### config.mk
export PLATFORM = asap7
export DESIGN_NAME = qpu_exu_oitf
export DESIGN_NICKNAME = d
export VERILOG_FILES = /design/src/rtl/qpu_exu_oitf_pkg.sv /design/src/rtl/qpu_oitf_ptr.sv /design/src/rtl/qpu_exu_oitf.sv
export SDC_FILE = /design/constraint.sdc
export NUM_CORES = 1
export LEC_CHECK = 0
export BUFFER_PORTS_ARGS = -buffer_cell BUFx2_ASAP7_75t_R
export CORE_UTILIZATION = 53
export CORNER = WC
export DETAILED_ROUTE_END_ITERATION = 8
export PLACE_DENSITY_LB_ADDON = 0.08
export SYNTH_ARGS = -nofsm -noshare
export SYNTH_HDL_FRONTEND = slang
export SYNTH_SLANG_ARGS = --single-unit
### constraint.sdc
# times in ps, capacitances in fF
create_clock -name clk -period 350 [get_ports clk]
set_clock_uncertainty 20 [all_clocks]
set_input_delay 35 -clock clk [delete_from_list [all_inputs] [get_ports clk]]
set_output_delay 35 -clock clk [all_outputs]
set_load 1 [all_outputs]
### src/rtl/qpu_exu_oitf_pkg.sv
// Shared widths, depths and entry types for the execute-unit outstanding
// instruction tracker.
package qpu_exu_oitf_pkg;

  localparam int QPU_RFIDX_REAL_WIDTH = 5;
  localparam int QPU_QUBIT_NUM        = 4;
  localparam int QPU_OITF_DEPTH       = 2;
  localparam int QPU_MOITF_DEPTH      = 4;

  typedef struct packed {
    logic                            rdwen;
    logic [QPU_RFIDX_REAL_WIDTH-1:0] rdidx;
  } oitf_entry_t;

endpackage

### src/rtl/qpu_oitf_ptr.sv
// Ring pointer with wrap flag; the flag tells a full ring from an empty one
// when read and write pointers are equal.
module qpu_oitf_ptr #(
  parameter int DEPTH = 2,
  parameter int PW    = $clog2(DEPTH)
) (
  input  logic          clk,
  input  logic          rst_n,
  input  logic          inc,
  output logic [PW-1:0] ptr,
  output logic          flag
);

  always_ff @(posedge clk or negedge rst_n) begin
    if (!rst_n) begin
      ptr  <= '0;
      flag <= 1'b0;
    end else if (inc) begin
      if (ptr == PW'(DEPTH - 1)) begin
        ptr  <= '0;
        flag <= ~flag;
      end else begin
        ptr <= ptr + 1'b1;
      end
    end
  end

endmodule

### src/rtl/qpu_exu_oitf.sv
// Outstanding instruction track FIFOs: long-pipe destination registers and
// measure qubit masks, with combinational hazard flags back to dispatch.
module qpu_exu_oitf
  import qpu_exu_oitf_pkg::*;
#(
  parameter int OITF_DEPTH  = QPU_OITF_DEPTH,
  parameter int MOITF_DEPTH = QPU_MOITF_DEPTH
) (
  input  logic                            clk,
  input  logic                            rst_n,
  input  logic                            dis_ena,
  output logic                            dis_ready,
  input  logic                            mdis_ena,
  output logic                            mdis_ready,
  input  logic                            disp_rs1en,
  input  logic                            disp_rs2en,
  input  logic                            disp_rdwen,
  input  logic                            disp_qfren,
  input  logic [QPU_RFIDX_REAL_WIDTH-1:0] disp_rs1idx,
  input  logic [QPU_RFIDX_REAL_WIDTH-1:0] disp_rs2idx,
  input  logic [QPU_RFIDX_REAL_WIDTH-1:0] disp_rdidx,
  input  logic [QPU_QUBIT_NUM-1:0]        disp_qubitlist,
  output logic                            oitfrd_match_disprs1,
  output logic                            oitfrd_match_disprs2,
  output logic                            oitfrd_match_disprd,
  output logic                            oitfqf_match_dispql,
  input  logic                            ret_ena,
  output logic                            ret_rdwen,
  output logic [QPU_RFIDX_REAL_WIDTH-1:0] ret_rdidx,
  input  logic                            mret_ena,
  output logic [QPU_QUBIT_NUM-1:0]        mret_qubitlist,
  output logic                            oitf_empty,
  output logic                            moitf_empty
);

  localparam int QN  = QPU_QUBIT_NUM;
  localparam int OPW = $clog2(OITF_DEPTH);
  localparam int MPW = $clog2(MOITF_DEPTH);

  // ---------------- long-pipe FIFO ----------------
  logic [OPW-1:0] o_wptr, o_rptr;
  logic           o_wflag, o_rflag;
  logic           o_full, o_alloc, o_ret;

  assign oitf_empty = (o_wptr == o_rptr) && (o_wflag == o_rflag);
  assign o_full     = (o_wptr == o_rptr) && (o_wflag != o_rflag);
  assign dis_ready  = !o_full;
  assign o_alloc    = dis_ena && !o_full;
  assign o_ret      = ret_ena && !oitf_empty;

  qpu_oitf_ptr #(.DEPTH(OITF_DEPTH)) u_o_wptr (
    .clk(clk), .rst_n(rst_n), .inc(o_alloc), .ptr(o_wptr), .flag(o_wflag)
  );
  qpu_oitf_ptr #(.DEPTH(OITF_DEPTH)) u_o_rptr (
    .clk(clk), .rst_n(rst_n), .inc(o_ret), .ptr(o_rptr), .flag(o_rflag)
  );

  oitf_entry_t            o_ent [OITF_DEPTH];
  logic [OITF_DEPTH-1:0]  hit_rs1, hit_rs2, hit_rd;

  for (genvar i = 0; i < OITF_DEPTH; i++) begin : g_oitf
    logic        vld;
    oitf_entry_t ent;

    // Alloc and retire never target the same slot: that would need an empty
    // FIFO, where retire is ignored.
    always_ff @(posedge clk or negedge rst_n) begin
      if (!rst_n) begin
        vld <= 1'b0;
        ent <= '0;
      end else if (o_alloc && (o_wptr == OPW'(i))) begin
        vld <= 1'b1;
        ent <= '{rdwen: disp_rdwen, rdidx: disp_rdidx};
      end else if (o_ret && (o_rptr == OPW'(i))) begin
        vld <= 1'b0;
      end
    end

    assign o_ent[i]   = ent;
    assign hit_rs1[i] = vld && ent.rdwen && (ent.rdidx == disp_rs1idx);
    assign hit_rs2[i] = vld && ent.rdwen && (ent.rdidx == disp_rs2idx);
    assign hit_rd[i]  = vld && ent.rdwen && (ent.rdidx == disp_rdidx);
  end

  assign oitfrd_match_disprs1 = disp_rs1en && (|hit_rs1);
  assign oitfrd_match_disprs2 = disp_rs2en && (|hit_rs2);
  assign oitfrd_match_disprd  = disp_rdwen && (|hit_rd);

  assign ret_rdwen = !oitf_empty && o_ent[o_rptr].rdwen;
  assign ret_rdidx = oitf_empty ? '0 : o_ent[o_rptr].rdidx;

  // ---------------- measure FIFO ----------------
  logic [MPW-1:0] m_wptr, m_rptr;
  logic           m_wflag, m_rflag;
  logic           m_full, m_alloc, m_ret;

  assign moitf_empty = (m_wptr == m_rptr) && (m_wflag == m_rflag);
  assign m_full      = (m_wptr == m_rptr) && (m_wflag != m_rflag);
  assign mdis_ready  = !m_full;
  assign m_alloc     = mdis_ena && !m_full;
  assign m_ret       = mret_ena && !moitf_empty;

  qpu_oitf_ptr #(.DEPTH(MOITF_DEPTH)) u_m_wptr (
    .clk(clk), .rst_n(rst_n), .inc(m_alloc), .ptr(m_wptr), .flag(m_wflag)
  );
  qpu_oitf_ptr #(.DEPTH(MOITF_DEPTH)) u_m_rptr (
    .clk(clk), .rst_n(rst_n), .inc(m_ret), .ptr(m_rptr), .flag(m_rflag)
  );

  logic [QN-1:0] m_ql   [MOITF_DEPTH];
  logic [QN-1:0] m_pend [MOITF_DEPTH];

  for (genvar i = 0; i < MOITF_DEPTH; i++) begin : g_moitf
    logic          vld;
    logic [QN-1:0] ql;

    always_ff @(posedge clk or negedge rst_n) begin
      if (!rst_n) begin
        vld <= 1'b0;
        ql  <= '0;
      end else if (m_alloc && (m_wptr == MPW'(i))) begin
        vld <= 1'b1;
        ql  <= disp_qubitlist;
      end else if (m_ret && (m_rptr == MPW'(i))) begin
        vld <= 1'b0;
      end
    end

    assign m_ql[i]   = ql;
    assign m_pend[i] = vld ? ql : '0;
  end

  logic [QN-1:0] pending_mask;

  always_comb begin
    pending_mask = '0;
    for (int k = 0; k < MOITF_DEPTH; k++) pending_mask = pending_mask | m_pend[k];
  end

  assign oitfqf_match_dispql = disp_qfren && (|(disp_qubitlist & pending_mask));
  assign mret_qubitlist      = moitf_empty ? '0 : m_ql[m_rptr];

  // Dispatch must gate its enables with ready/empty; these catch violations.
  a_oitf_ovf:  assert property (@(posedge clk) disable iff (!rst_n) !(dis_ena && o_full));
  a_oitf_udf:  assert property (@(posedge clk) disable iff (!rst_n) !(ret_ena && oitf_empty));
  a_moitf_ovf: assert property (@(posedge clk) disable iff (!rst_n) !(mdis_ena && m_full));
  a_moitf_udf: assert property (@(posedge clk) disable iff (!rst_n) !(mret_ena && moitf_empty));

endmodule

[After elaboration in Yosys (flattened, before gate mapping)]
Cells that the tools add are included.
W data, S select, Z words.
Word-level totals
  bits in registers: 44
  output and inout bits: 18
Operators by class
  $add $sub $neg: 4
  magnitude comparators: 2
  equality and inequality tests: 18
  multiplexer cells: 28
  bitwise operators: 12
  reductions and logical operators: 53
Operators by type and width (number)
  $logic_and A1 B1 Y1: 33
  $eq A5 B5 Y1: 6
  $mux W4: 7
  $mux W6: 3
  $mux W1: 14
  $or A4 B4 Y4: 3
  $reduce_bool A2 Y1: 6
  $bmux W4 S2: 1
  $eq A2 B2 Y1 const B: 4
  $reduce_and A2 Y1: 4
  $not A1 Y1: 6
  $reduce_or A2 Y1: 3
  $mux W5: 1
  $add A2 B1 Y2 const B: 2
  $and A4 B4 Y4: 1
  $eq A2 B1 Y1 const B: 2
  $logic_not A1 Y1: 4
  $logic_not A2 Y1: 2
  $mux W2: 2
  $reduce_or A4 Y1: 1
  $eq A1 B1 Y1: 3
  $ge A3 B3 Y1 const B: 1
  $not A2 Y3: 1
  $add A1 B1 Y1 const B: 2
  other kinds (4): 5

[Longest topological paths before layout]
Gate-level depths: netlist of the first run.
  word-level depth: 7
  depth in mapped cells: 6
  depth with buffers taken out: 4

[By module]
A second synthesis of the first run with hierarchy kept.
Second synthesis, totals
  cells, all modules: 321
  area total of the unflattened synthesis: 44.323 sq um
Modules (own cells, without submodules)
  qpu_exu_oitf: instances 1, cells each 279, area each 37.587 sq um, sequential area each 12.889 sq um
  qpu_oitf_ptr at u_m_rptr ...: instances 2, cells each 13, area each 1.954 sq um, sequential area each 1.137 sq um
  qpu_oitf_ptr at u_o_rptr ...: instances 2, cells each 8, area each 1.414 sq um, sequential area each 0.758 sq um

[Worst setup path after synthesis of the first run]
Ideal clock, no wire load.
  kind: register to register
  start point: register u_m_wptr.ptr[0]
  end point: register g_moitf[0].ql[0]
  setup time: 34.0 ps
  arrival time: 345.4 ps
  data required time: 296.0 ps
  setup slack: -49.5 ps
  stages on the path, launching flop included: 7
  clock period less this slack: 399.5 ps
  cell sequence: DFFASRHQNx1 BUFx12f XOR2x1 OA31x2 BUFx12f NAND3x2 AO21x2
On the way
  word-level cells in the longest chain between the ends: 5
  elaborated cells on any way between the ends: 6
RTL lines
  start, declared: RTL line qpu_oitf_ptr.sv:10  | output logic [PW-1:0] ptr,
  start signal, assigned: RTL line qpu_oitf_ptr.sv:23  | ptr <= ptr + 1'b1;
  $eq A2 B2 Y1: RTL line qpu_exu_oitf.sv:98  | assign m_full = (m_wptr == m_rptr) && (m_wflag != m_rflag);
  $logic_and A1 B1 Y1: RTL line qpu_exu_oitf.sv:98
  $logic_not A1 Y1: RTL line qpu_exu_oitf.sv:100  | assign m_alloc = mdis_ena && !m_full;
  $logic_and A1 B1 Y1: RTL line qpu_exu_oitf.sv:100
  $logic_and A1 B1 Y1 (*): RTL line qpu_exu_oitf.sv:121  | end else if (m_alloc && (m_wptr == MPW'(i))) begin
  end signal, assigned: RTL line qpu_exu_oitf.sv:123  | ql <= disp_qubitlist;
  end, declared: RTL line qpu_exu_oitf.sv:115  | logic [QN-1:0] ql;
Mark *: on every way between the ends. The rest lies on a longest branch, timed or not.
A chain may end at the register's enable or synchronous reset.

[Final worst setup path of the first run]
  start point: register g_oitf[0].ent[0] (netlist name)
  end point: output oitfrd_match_disprd
On the way
  word-level cells in the longest chain between the ends: 4
RTL lines
  start, declared: RTL line qpu_exu_oitf.sv:63  | oitf_entry_t ent;
  start signal, assigned: RTL line qpu_exu_oitf.sv:73  | ent <= '{rdwen: disp_rdwen, rdidx: disp_rdidx};
  $eq A5 B5 Y1: RTL line qpu_exu_oitf.sv:82  | assign hit_rd[i] = vld && ent.rdwen && (ent.rdidx == disp_rdidx);
  $logic_and A1 B1 Y1: RTL line qpu_exu_oitf.sv:82
  $reduce_or A2 Y1: RTL line qpu_exu_oitf.sv:87  | assign oitfrd_match_disprd = disp_rdwen && (|hit_rd);
  $logic_and A1 B1 Y1: RTL line qpu_exu_oitf.sv:87
  end, declared: RTL line qpu_exu_oitf.sv:25  | output logic oitfrd_match_disprd,
No other way between the ends.

==> results by group, run 1 <==
Status
  – Status: complete, but fails checks
  – Failing checks: negative setup slack

Timing
  – Fmax: roughly 2100 MHz
  – Slew Limit Fails: 0
  – Tmin final: 477 ps
  – # setup viols final: a little over 60
  – WHS: ~9.2 ps
  – Rel. slew slack: just under 70%
  – RSZ-0062 raised after global routing: yes
  – Final WS setup: -127 ps
  – Slew @ Worst Pin: just under 100 ps
  – Final Hold Fails: 0
  – Final Cycle Share: 136%

Layout
  – Final #Nets: 508
  – Fraction of layout cells with a size suffix above 1: 55.4%
  – Final core utilization: 74.3%
  – Area grow syn2layout: 37.1%
  – Fillcell total: between 400 and 500
  – Antenna Cells: 0
  – Non-Filler Instances: between 500 and 600

Placement
  – Inst Count DP: 483
  – DPL Wire Length: about 690 um
  – Routability congestion estimate: approximately 0.58
  – PortBufs: 46
  – Setup WS pre-CTS: -38.1 ps

Yosys
  – Post-synth top area share: between 30% and 40%
  – Cells after synthesis: roughly 300
  – Yosys reg bits: 44
  – Post-synth top area cell: DFFASRHQNx1
  – Netlist area before placement: roughly 43 um^2
  – Synth Flop Type: DFFASRHQNx1
  – Top cells by count, synth: DFFASRHQNx1, INVx1, XOR2x2
  – Syn Area/Cell: ~0.14 um^2
  – Count leader, synth: DFFASRHQNx1
  – Number of library cell types mapped by synthesis: 35
  – Seq/Total Area, Yosys: roughly two fifths
  – YS warnings: 1
  – Async SR Flop Fraction: between 90% and 100%
  – Synth top area cells: DFFASRHQNx1, XOR2x2, OA211x2

Drt
  – Via density: 6.37
  – Initial DRC Count: 94
  – Highest Signal Layer: M5
  – M4 routed WL: a little over 100 um
  – Final ANT Viol Nets: 0
  – Wl on M2: between 300 and 400 um
  – Initial DRT Pass Iterations: 2
  – Remaining DRCs: 0
  – Final wirelength: 1000 um
  – WL/cell: 1.84 um
  – WL M3: 496 um
  – Detailed-route via count: 3476

Clocking
  – TritonCTS Sinks: 44
  – CTS tree: done
  – Root buf cell: BUFx2
  – Skew-Pair Late Insertion Delay: 82 ps
  – H-tree lvl count: 2
  – Clock buffer count from CTS: 5
  – Clk pin slew, worst setup/hold paths: between 60 and 70 ps
  – Clock buffer depth: 2

Critical path
  – Critical-path cell list: XOR2x2 -> AND4x1 -> OA211x2 -> OA21x2 -> BUFx3
  – Crit. Startpoint: g_oitf[0].ent[0]$_DFFE_PN0P_
  – Largest stage delay, worst path: between 100 and 150 ps
  – CP max FO: 4
  – Worst reg2reg path startpoint: u_m_wptr.ptr[1]$_DFFE_PN0P_
  – Worst reg2reg path depth: 6
  – Data required, critical path: about 300 ps
  – CP bufs+invs: 1
  – Top Family by Delay on Critical Path: flip-flops
  – WS Path Type: reg -> out
  – RR Endpoint: g_moitf[0].ql[0]$_DFFE_PN0P_
  – Critical Path Slowest Stage Cell: DFFASRHQNx1
  – Worst Path Arrival: 422 ps
  – Worst Setup Start Kind: flop
  – Critical Path Sink Type: output port
  – Worst R2R Setup Slack: -75 ps

Global route
  – Overflow after GRT: 0
  – Largest net degree at the start of global routing: 32
  – Vias in the first global route: 3278
  – First-pass GRT wire length: around 1600 um
  – All-Layer GR Usage: between 10% and 20%

Die
  – Core area: ~80 um^2
  – Die area: between 100 and 150 um^2
  – Row cnt: 33
  – Die extent in x: around 11 um
  – Die height: 11.0 um
  – Io pins: 47
  – Initial core utilization: between 50% and 60%

Power
  – Peak VDD IR: about 0.0048 V
  – PwrDens: 17800 nW/um^2
  – Power consumption: roughly 1.1 mW
  – Leak Pwr: 624 nW

Min path
  – Min-Delay Path Class: in -> reg
  – WHS Endpoint: g_moitf[1].ql[1]$_DFFE_PN0P_
  – Worst Hold Depth: 4
  – Hold Crit Start: disp_qubitlist[1]

Job
  – Number of max-cap violations: 0
[power breakdown]
part / leakage, nW / switching [mW] / internal, mW
Clock: 9.90 / 0.0366 / 0.0233
Combinational: 510 / 0.297 / 0.441
Sequential: 104 / 0.0562 / 0.202
[flip-flops by register name (all words and copies together), names as in the netlist]
name and flops:
u_o_wptr.ptr 1, u_m_wptr.flag 1, g_oitf.ent 12, g_moitf.vld 4
u_o_rptr.ptr 1, g_oitf.vld 2, u_o_rptr.flag 1, u_o_wptr.flag 1
g_moitf.ql 16, u_m_rptr.ptr 2, u_m_rptr.flag 1, u_m_wptr.ptr 2
[timing repair]
action / CTS / global route
hold endpoints to repair: 50 / 0
pin swaps: 33 / 31
setup buffers: 16 / 14
hold buffers: 26 / 0
gates resized for setup: 49 / 18
cloned: 2 / 0
setup endpoints to repair: 55 / 62
[worst min-delay path, stage by stage]
cell and delay [ps]:
BUFx2 23, BUFx2 34, AND3x1 25, AO21x2 29
[cell families (layout without fill, tap and decap cells)]
| family | Yosys count | in the layout | share of synthesized area, % |
|---|---|---|---|
| flops | 44 | 44 | 38.5 |
| compound gates | 87 | 88 | 23.1 |
| xor+xnor | 33 | 33 | 12.4 |
| simple gates | 79 | 79 | 17.4 |
| buf+inv | 55 | 192 | 8.55 |
| other cells | 1 | 44 | 0.101 |
[final cells by class]
type / instances / area [um^2] / share of cell area, %
clock buffers: 8 / 0.685 / 1.15
flip-flops and latches: 44 / 16.7 / 28.1
multi-input cells: 200 / 23.3 / 39.2
well taps: 66 / 1.92 / 3.24
repair buffers: 152 / 13.4 / 22.5
inverters: 32 / 1.49 / 2.50
tie cells: 44 / 1.92 / 3.24
[worst max path at each step]
stage                              endpoint  slack [ps]  cells past startpoint
2_1_floorplan  g_moitf[0].ql[1]$_DFFE_PN0P_         -41                      5
3_3_place_gp              mret_qubitlist[1]         -28                      6
3_5_place_dp   g_moitf[0].ql[3]$_DFFE_PN0P_         -38                      5
4_1_cts                 oitfrd_match_disprd        -125                      5
5_1_grt                 oitfrd_match_disprd        -138                      5
6_report                oitfrd_match_disprd        -127                      5
[layer usage]
layer	global-route usage, %	up-vias
M1	-	1325
M2	24.8	1881
M3	20.7	236
M4	1.64	34
M5	2.15	0
M6	0	0
M7	0	-
[through the flow]
step	setup TNS [ps]	instance area, um^2
floorplan	-783	45.5
global placement	-732	53.0
detailed placement	-963	53.0
CTS	-3393	57.9
global route	-4593	59.4
finish	-3864	59.4
[layout by cell type, fill, tap and decap left out, types with 2 or more instances in the layout]
cell,instances
DFFASRHQNx1,44
AOI22x1,2
AOI211x1,3
BUFx3,34
AND3x1,15
XOR2x1,2
AND4x1,13
OR3x1,2
INVx2,2
OAI21x1,6
AO21x2,16
TIEHIx1,44
INVx1,28
BUFx2,100
BUFx6f,24
INVx3,2
NAND2x1,18
NOR2x1,10
AO21x1,13
OA21x2,13
AND3x4,2
OR2x2,2
AOI21x1,2
NAND2x2,4
OAI22x1,8
XOR2x2,22
OA211x2,22
XNOR2x2,6
XNOR2x1,3
AND2x2,10
Power figures use the tool's default switching activity.
==> run 2: changes to the inputs <==
--- a/config.mk
+++ b/config.mk
@@ -5,10 +5,12 @@
 export SDC_FILE = /design/constraint.sdc
 export NUM_CORES = 1
 export LEC_CHECK = 0
-export BUFFER_PORTS_ARGS = -buffer_cell BUFx2_ASAP7_75t_R
-export CORE_UTILIZATION = 53
+export CELL_PAD_IN_SITES_DETAIL_PLACEMENT = 0
+export CELL_PAD_IN_SITES_GLOBAL_PLACEMENT = 1
+export CORE_UTILIZATION = 46
 export CORNER = WC
 export DETAILED_ROUTE_END_ITERATION = 8
+export DONT_BUFFER_PORTS = 1
 export PLACE_DENSITY_LB_ADDON = 0.08
 export SYNTH_ARGS = -nofsm -noshare
 export SYNTH_HDL_FRONTEND = slang
==> run 2 against run 1 <==
- the flow still finishes with violations (negative setup slack)
- worst setup slack better by 25 ps
- utilization down 13 points
- register-to-register slack better by 9 ps
- clock-buffer cell count down 2
- sequential share of layout area up 1.9 points
- combinational power down 14%
- maximum frequency up 5.6%
- cell count down 7.5%
- worst hold slack worse by 5.5 ps
- largest cell class unchanged
- largest power group unchanged
==> results by group, run 2 (synthesized netlist as in run 1, its figures left out) <==
Clocking
  – H-tree lvl count: 2
  – TritonCTS Sinks: 44
  – Clk pin slew, worst setup/hold paths: 66 ps
  – CTS tree: done
  – Root buf cell: BUFx2
  – Skew-Pair Late Insertion Delay: between 80 and 90 ps
  – Clock buffer count from CTS: 5
  – Clock buffer depth: 2

Global route
  – All-Layer GR Usage: 8.79%
  – Largest net degree at the start of global routing: 45
  – First-pass GRT wire length: 1510 um
  – Overflow after GRT: 0
  – Vias in the first global route: ~3000

Critical path
  – CP max FO: 5
  – Worst Path Arrival: slightly below 400 ps
  – Critical Path Sink Type: output port
  – Worst Setup Start Kind: flop
  – Data required, critical path: about 300 ps
  – Worst reg2reg path depth: 7
  – WS Path Type: reg -> out

Layout
  – Most flops, register: g_moitf.ql
  – Max FFs per register: 16
  – Area grow syn2layout: 28.3%
  – Most frequent cells in the layout: BUFx2, DFFASRHQNx1, TIEHIx1
  – Final design instance area without fill: ~56 um^2
  – Most common cell after layout, fill and taps aside: BUFx2
  – Final core utilization: 60.8%
  – Fraction of layout cells with a size suffix above 1: between 50% and 60%
  – Antenna Cells: 0
  – Final #Nets: about 460
  – Biggest regs: g_moitf.ql: 16 flops, g_oitf.ent: 12 flops, g_moitf.vld: 4 flops

Job
  – Number of max-cap violations: 0

Drt
  – Via density: between 6 and 7
  – WL/cell: slightly below 2 um
  – Final wirelength: about 980 um
  – Remaining DRCs: 0
  – Initial DRT Pass Iterations: 4
  – Detailed-route via count: between 3000 and 4000
  – Initial DRC Count: 56
  – Final ANT Viol Nets: 0

Timing
  – Final Hold Fails: 0
  – Rel. slew slack: between 60% and 70%
  – Tmin final: 451 ps
  – # setup viols final: 60
  – WHS: around 3.7 ps
  – Final WS setup: -101 ps
  – Fmax: approximately 2200 MHz
  – Slew @ Worst Pin: between 100 and 150 ps
  – RSZ-0062 raised after global routing: yes
  – Final Cycle Share: 129%
  – Slew Limit Fails: 0

Min path
  – Worst Hold Depth: 4
  – Min-Delay Path Class: in -> reg

Die
  – Die height: around 12 um
  – Initial core utilization: 47.4%
  – Io pins: 47
  – Die area: around 140 um^2
  – Row cnt: 35
  – Core area: a little over 90 um^2
  – Die extent in x: around 12 um

Placement
  – PortBufs: 0
  – Routability congestion estimate: 0.599
  – Setup WS pre-CTS: -32.2 ps
  – DPL Wire Length: a little under 700 um
  – Area of placed instances: 48.4 um^2

Power
  – Power consumption: between 0.9 and 1 mW
  – PwrDens: 17300 nW/um^2
  – Leak Pwr: ~550 nW
  – Peak VDD IR: 0.00413 V

Status
  – Failing checks: negative setup slack
  – Status: complete, but fails checks
run 2: changes by cell type in the layout (fill, tap and decap cells not counted):
| cell | delta |
|---|---|
| BUFx6f | -3 |
| BUFx3 | -20 |
| AND3x4 | -1 |
| BUFx8 | -1 |
| AND3x2 | +1 |
| BUFx4f | -1 |
| BUFx2 | -23 |
| INVx2 | +1 |
| INVx4 | +1 |
| BUFx10 | +1 |
run 2: timing repair:
| item | CTS | global route |
|---|---|---|
| pin swaps | 27 | 20 |
| gates cloned | 2 | 0 |
| setup endpoints to repair | 56 | 62 |
| hold endpoints to repair | 85 | 5 |
| setup buffers | 17 | 11 |
| hold buffers | 39 | 4 |
run 2: cell type report:
class	instances	area (um^2)
clock buffer	6	0.569
clock inverter	2	0.160
multi-input combinational	200	23.2
timing repair buffer	107	9.54
inverter	32	1.47
tie	44	1.92
tap	70	2.04
sequential	44	16.7
fill	511	35.8
run 2: report_power, final:
part / switching, mW / internal (mW)
clock: 0.0394 / 0.0232
combinational: 0.269 / 0.368
sequential: 0.0599 / 0.202
total: 0.368 / 0.593
run 2: worst max-delay path: stages (launching register included):
cell,delay (ps)
DFFASRHQNx1,106
BUFx3,38
XOR2x2,40
OR3x1,59
BUFx6f,38
OA21x2,29
run 2: metrics by stage:
| step | setup TNS [ps] | cells |
|---|---|---|
| 2_1_floorplan | -783 | 342 |
| 3_3_place_gp | -589 | 426 |
| 5_1_grt | -4236 | 505 |
| 6_report | -3460 | 505 |
| 3_5_place_dp | -659 | 426 |
| 4_1_cts | -3480 | 492 |
run 2: final timing paths:
path                                      startpoint                      endpoint  slack, ps
setup / recovery           u_m_wptr.flag$_DFFE_PN0P_             mret_qubitlist[2]       -101
hold / removal                         disp_rdidx[0]  g_oitf[1].ent[0]$_DFFE_PN0P_          4
setup reg to reg           u_m_wptr.flag$_DFFE_PN0P_    g_moitf[2].vld$_DFFE_PN0P_        -67
hold reg to reg            g_oitf[1].vld$_DFFE_PN0P_     g_oitf[1].vld$_DFFE_PN0P_         62
max in group asynchronous                      rst_n  g_moitf[0].ql[3]$_DFFE_PN0P_        249
min in group asynchronous                      rst_n     u_m_wptr.flag$_DFFE_PN0P_         11
run 2: routing by layer:
metal  wire length (um)  up-vias  GRT usage, %
M1                    -     1234             -
M2                  364     1781          20.7
M3                  465      239          17.3
M4                  115       39          2.88
M5                   33        0          2.07
M6                    0        0             0
M7                    0        -             0
==> run 3: changes to the inputs <==
--- a/config.mk
+++ b/config.mk
@@ -11,6 +11,7 @@
 export CORNER = WC
 export DETAILED_ROUTE_END_ITERATION = 8
 export DONT_BUFFER_PORTS = 1
+export HOLD_SLACK_MARGIN = 10.0
 export PLACE_DENSITY_LB_ADDON = 0.08
 export SYNTH_ARGS = -nofsm -noshare
 export SYNTH_HDL_FRONTEND = slang
==> run 3 against run 2 <==
- the run still ends with negative setup slack unresolved
- worst setup slack improved by 0.28 ps
- non-clock buffer count rose by 11
- sequential cell count is the same
- clock-buffer cell count unchanged
- cell area grew 1.4%
- power is 0.21% higher
- cell count up 2.2%
- maximum frequency hardly changed
- critical path depth did not move
- worst hold slack improved by 25 ps
- routed wire length rose by 0.41%
- via count grew 0.76%
- critical path type unchanged
- largest power group unchanged
==> results by group, run 3 (synthesized netlist as in run 1, its figures left out) <==
Clocking
  – Clock buffer count from CTS: 5
  – CTS tree: done
  – Clk pin slew, worst setup/hold paths: 66 ps
  – TritonCTS Sinks: 44
  – Root buf cell: BUFx2
  – Clock buffer depth: 2
  – Skew-Pair Late Insertion Delay: around 85 ps
  – H-tree lvl count: 2

Critical path
  – Worst Path Arrival: about 400 ps
  – CP bufs+invs: 2
  – Data required, critical path: between 200 and 300 ps
  – Largest stage delay, worst path: 106 ps
  – Top Family by Delay on Critical Path: flip-flops
  – CP max FO: 5
  – WS Path Type: reg -> out
  – Critical Path Slowest Stage Cell: DFFASRHQNx1
  – Worst Setup Start Kind: flop
  – Critical Path Sink Type: output port
  – Critical-path cell list: BUFx3 -> XOR2x2 -> OR3x1 -> BUFx6f -> OA21x2

Power
  – PwrDens: 17100 nW/um^2
  – Leak Pwr: ~560 nW
  – Peak VDD IR: a little over 0.004 V
  – Power consumption: roughly 0.96 mW

Timing
  – Final Hold Fails: 0
  – # setup viols final: 60
  – Final Cycle Share: 129%
  – Slew @ Worst Pin: between 100 and 150 ps
  – Final WS setup: -101 ps
  – Slew Limit Fails: 0
  – Tmin final: ~450 ps
  – WHS: slightly below 30 ps
  – Rel. slew slack: 63.8%
  – Fmax: about 2200 MHz
  – RSZ-0062 raised after global routing: yes

Drt
  – Initial DRT Pass Iterations: 3
  – Via density: around 6.4
  – Remaining DRCs: 0
  – WL/cell: 1.91 um
  – Final wirelength: slightly below 1000 um
  – Detailed-route via count: 3318
  – Initial DRC Count: 60
  – Final ANT Viol Nets: 0

Die
  – Row cnt: 35
  – Die height: 11.7 um
  – Initial core utilization: 47.4%
  – Die extent in x: ~12 um
  – Die area: 137 um^2
  – Core area: ~91 um^2
  – Io pins: 47

Placement
  – DPL Wire Length: slightly below 700 um
  – PortBufs: 0
  – Inst Count DP: between 400 and 500
  – Routability congestion estimate: roughly 0.6

Global route
  – M4 GRT Util: 2.70%
  – Largest net degree at the start of global routing: 45
  – Overflow after GRT: 0
  – Vias in the first global route: between 3000 and 4000
  – GRT M3 Usage: between 10% and 20%
  – First-pass GRT wire length: between 1500 and 2000 um
  – All-Layer GR Usage: about 8.9%
  – GR peak layer: M2
  – Grt M2 use: 21.3%

Layout
  – Final #Nets: between 400 and 500
  – Max FFs per register: 16
  – Non-Filler Instances: approximately 520
  – Area grow syn2layout: 30.2%
  – Fillcell total: between 500 and 600
  – Fraction of layout cells with a size suffix above 1: a little over half
  – Most common cell after layout, fill and taps aside: BUFx2
  – Most flops, register: g_moitf.ql
  – Antenna Cells: 0
  – Biggest regs: g_moitf.ql: 16 flops, g_oitf.ent: 12 flops, g_moitf.vld: 4 flops
  – Most frequent cells in the layout: BUFx2, DFFASRHQNx1, TIEHIx1

Min path
  – Min-Delay Path Class: in -> reg

Status
  – Failing checks: negative setup slack
  – Status: complete, but fails checks

Job
  – Number of max-cap violations: 0
## run 3: cell types whose count changed in the layout (fill, tap and decap cells not counted)
cell | previous run | this run
BUFx2 | 77 | 88
## run 3: cell type report
type | count | area (um^2) | share of cell area, %
tie cells | 44 | 1.92 | 3.41
repair buffers | 118 | 10.3 | 18.3
inverters | 32 | 1.47 | 2.61
well taps | 70 | 2.04 | 3.62
multi-input cells | 200 | 23.2 | 41.1
flip-flops and latches | 44 | 16.7 | 29.6
clock inverters | 2 | 0.160 | 0.284
clock buffers | 6 | 0.569 | 1.01
## run 3: where the power goes
group	internal [mW]	switching, mW	leakage (nW)	total [mW]
Clock	0.0232	0.0394	11.4	0.0626
Combinational	0.369	0.269	444	0.639
Sequential	0.202	0.0601	104	0.262
Total	0.595	0.368	560	0.964
## run 3: metrics by stage
step	util, %	setup slack [ps]	area [um^2]	TNS [ps]
floorplan	-	-41.1	45.5	-783
global placement	53.0	-30.5	48.4	-589
detailed placement	53.0	-32.2	48.4	-659
CTS	60.4	-104	55.2	-3480
global route	61.7	-118	56.4	-4258
finish	61.7	-101	56.4	-3481
## run 3: final timing paths
check | from | endpoint | slack [ps] | cells after the start
worst max-delay path | u_m_wptr.flag$_DFFE_PN0P_ | mret_qubitlist[0] | -101 | 5
worst min-delay path | disp_rdwen | g_oitf[0].ent[5]$_DFFE_PN0P_ | 29 | 5
worst max register to register | u_m_wptr.flag$_DFFE_PN0P_ | g_moitf[2].vld$_DFFE_PN0P_ | -66 | 7
worst min register to register | g_oitf[1].vld$_DFFE_PN0P_ | g_oitf[1].vld$_DFFE_PN0P_ | 62 | 1
max in group asynchronous | rst_n | g_moitf[0].ql[3]$_DFFE_PN0P_ | 224 | 6
min in group asynchronous | rst_n | u_m_wptr.flag$_DFFE_PN0P_ | 33 | 6
## run 3: tightest hold or removal path, stage by stage
cell,delay (ps)
BUFx2,23
BUFx2,27
BUFx2,27
BUFx2,28
AO21x1,30
## run 3: what timing repair did
action / in CTS / in global routing
setup endpoints to repair: 56 / 62
hold endpoints to repair: 86 / 9
setup buffers: 17 / 11
cloned: 2 / 0
pin swaps: 27 / 17
hold buffers: 53 / 1
## run 3: layer usage
metal  routed length [um]  vias up
M1                      -     1256
M2                    379     1807
M3                    465      212
M4                    103       43
M5                     34        0
M6                      0        0
M7                      0        -
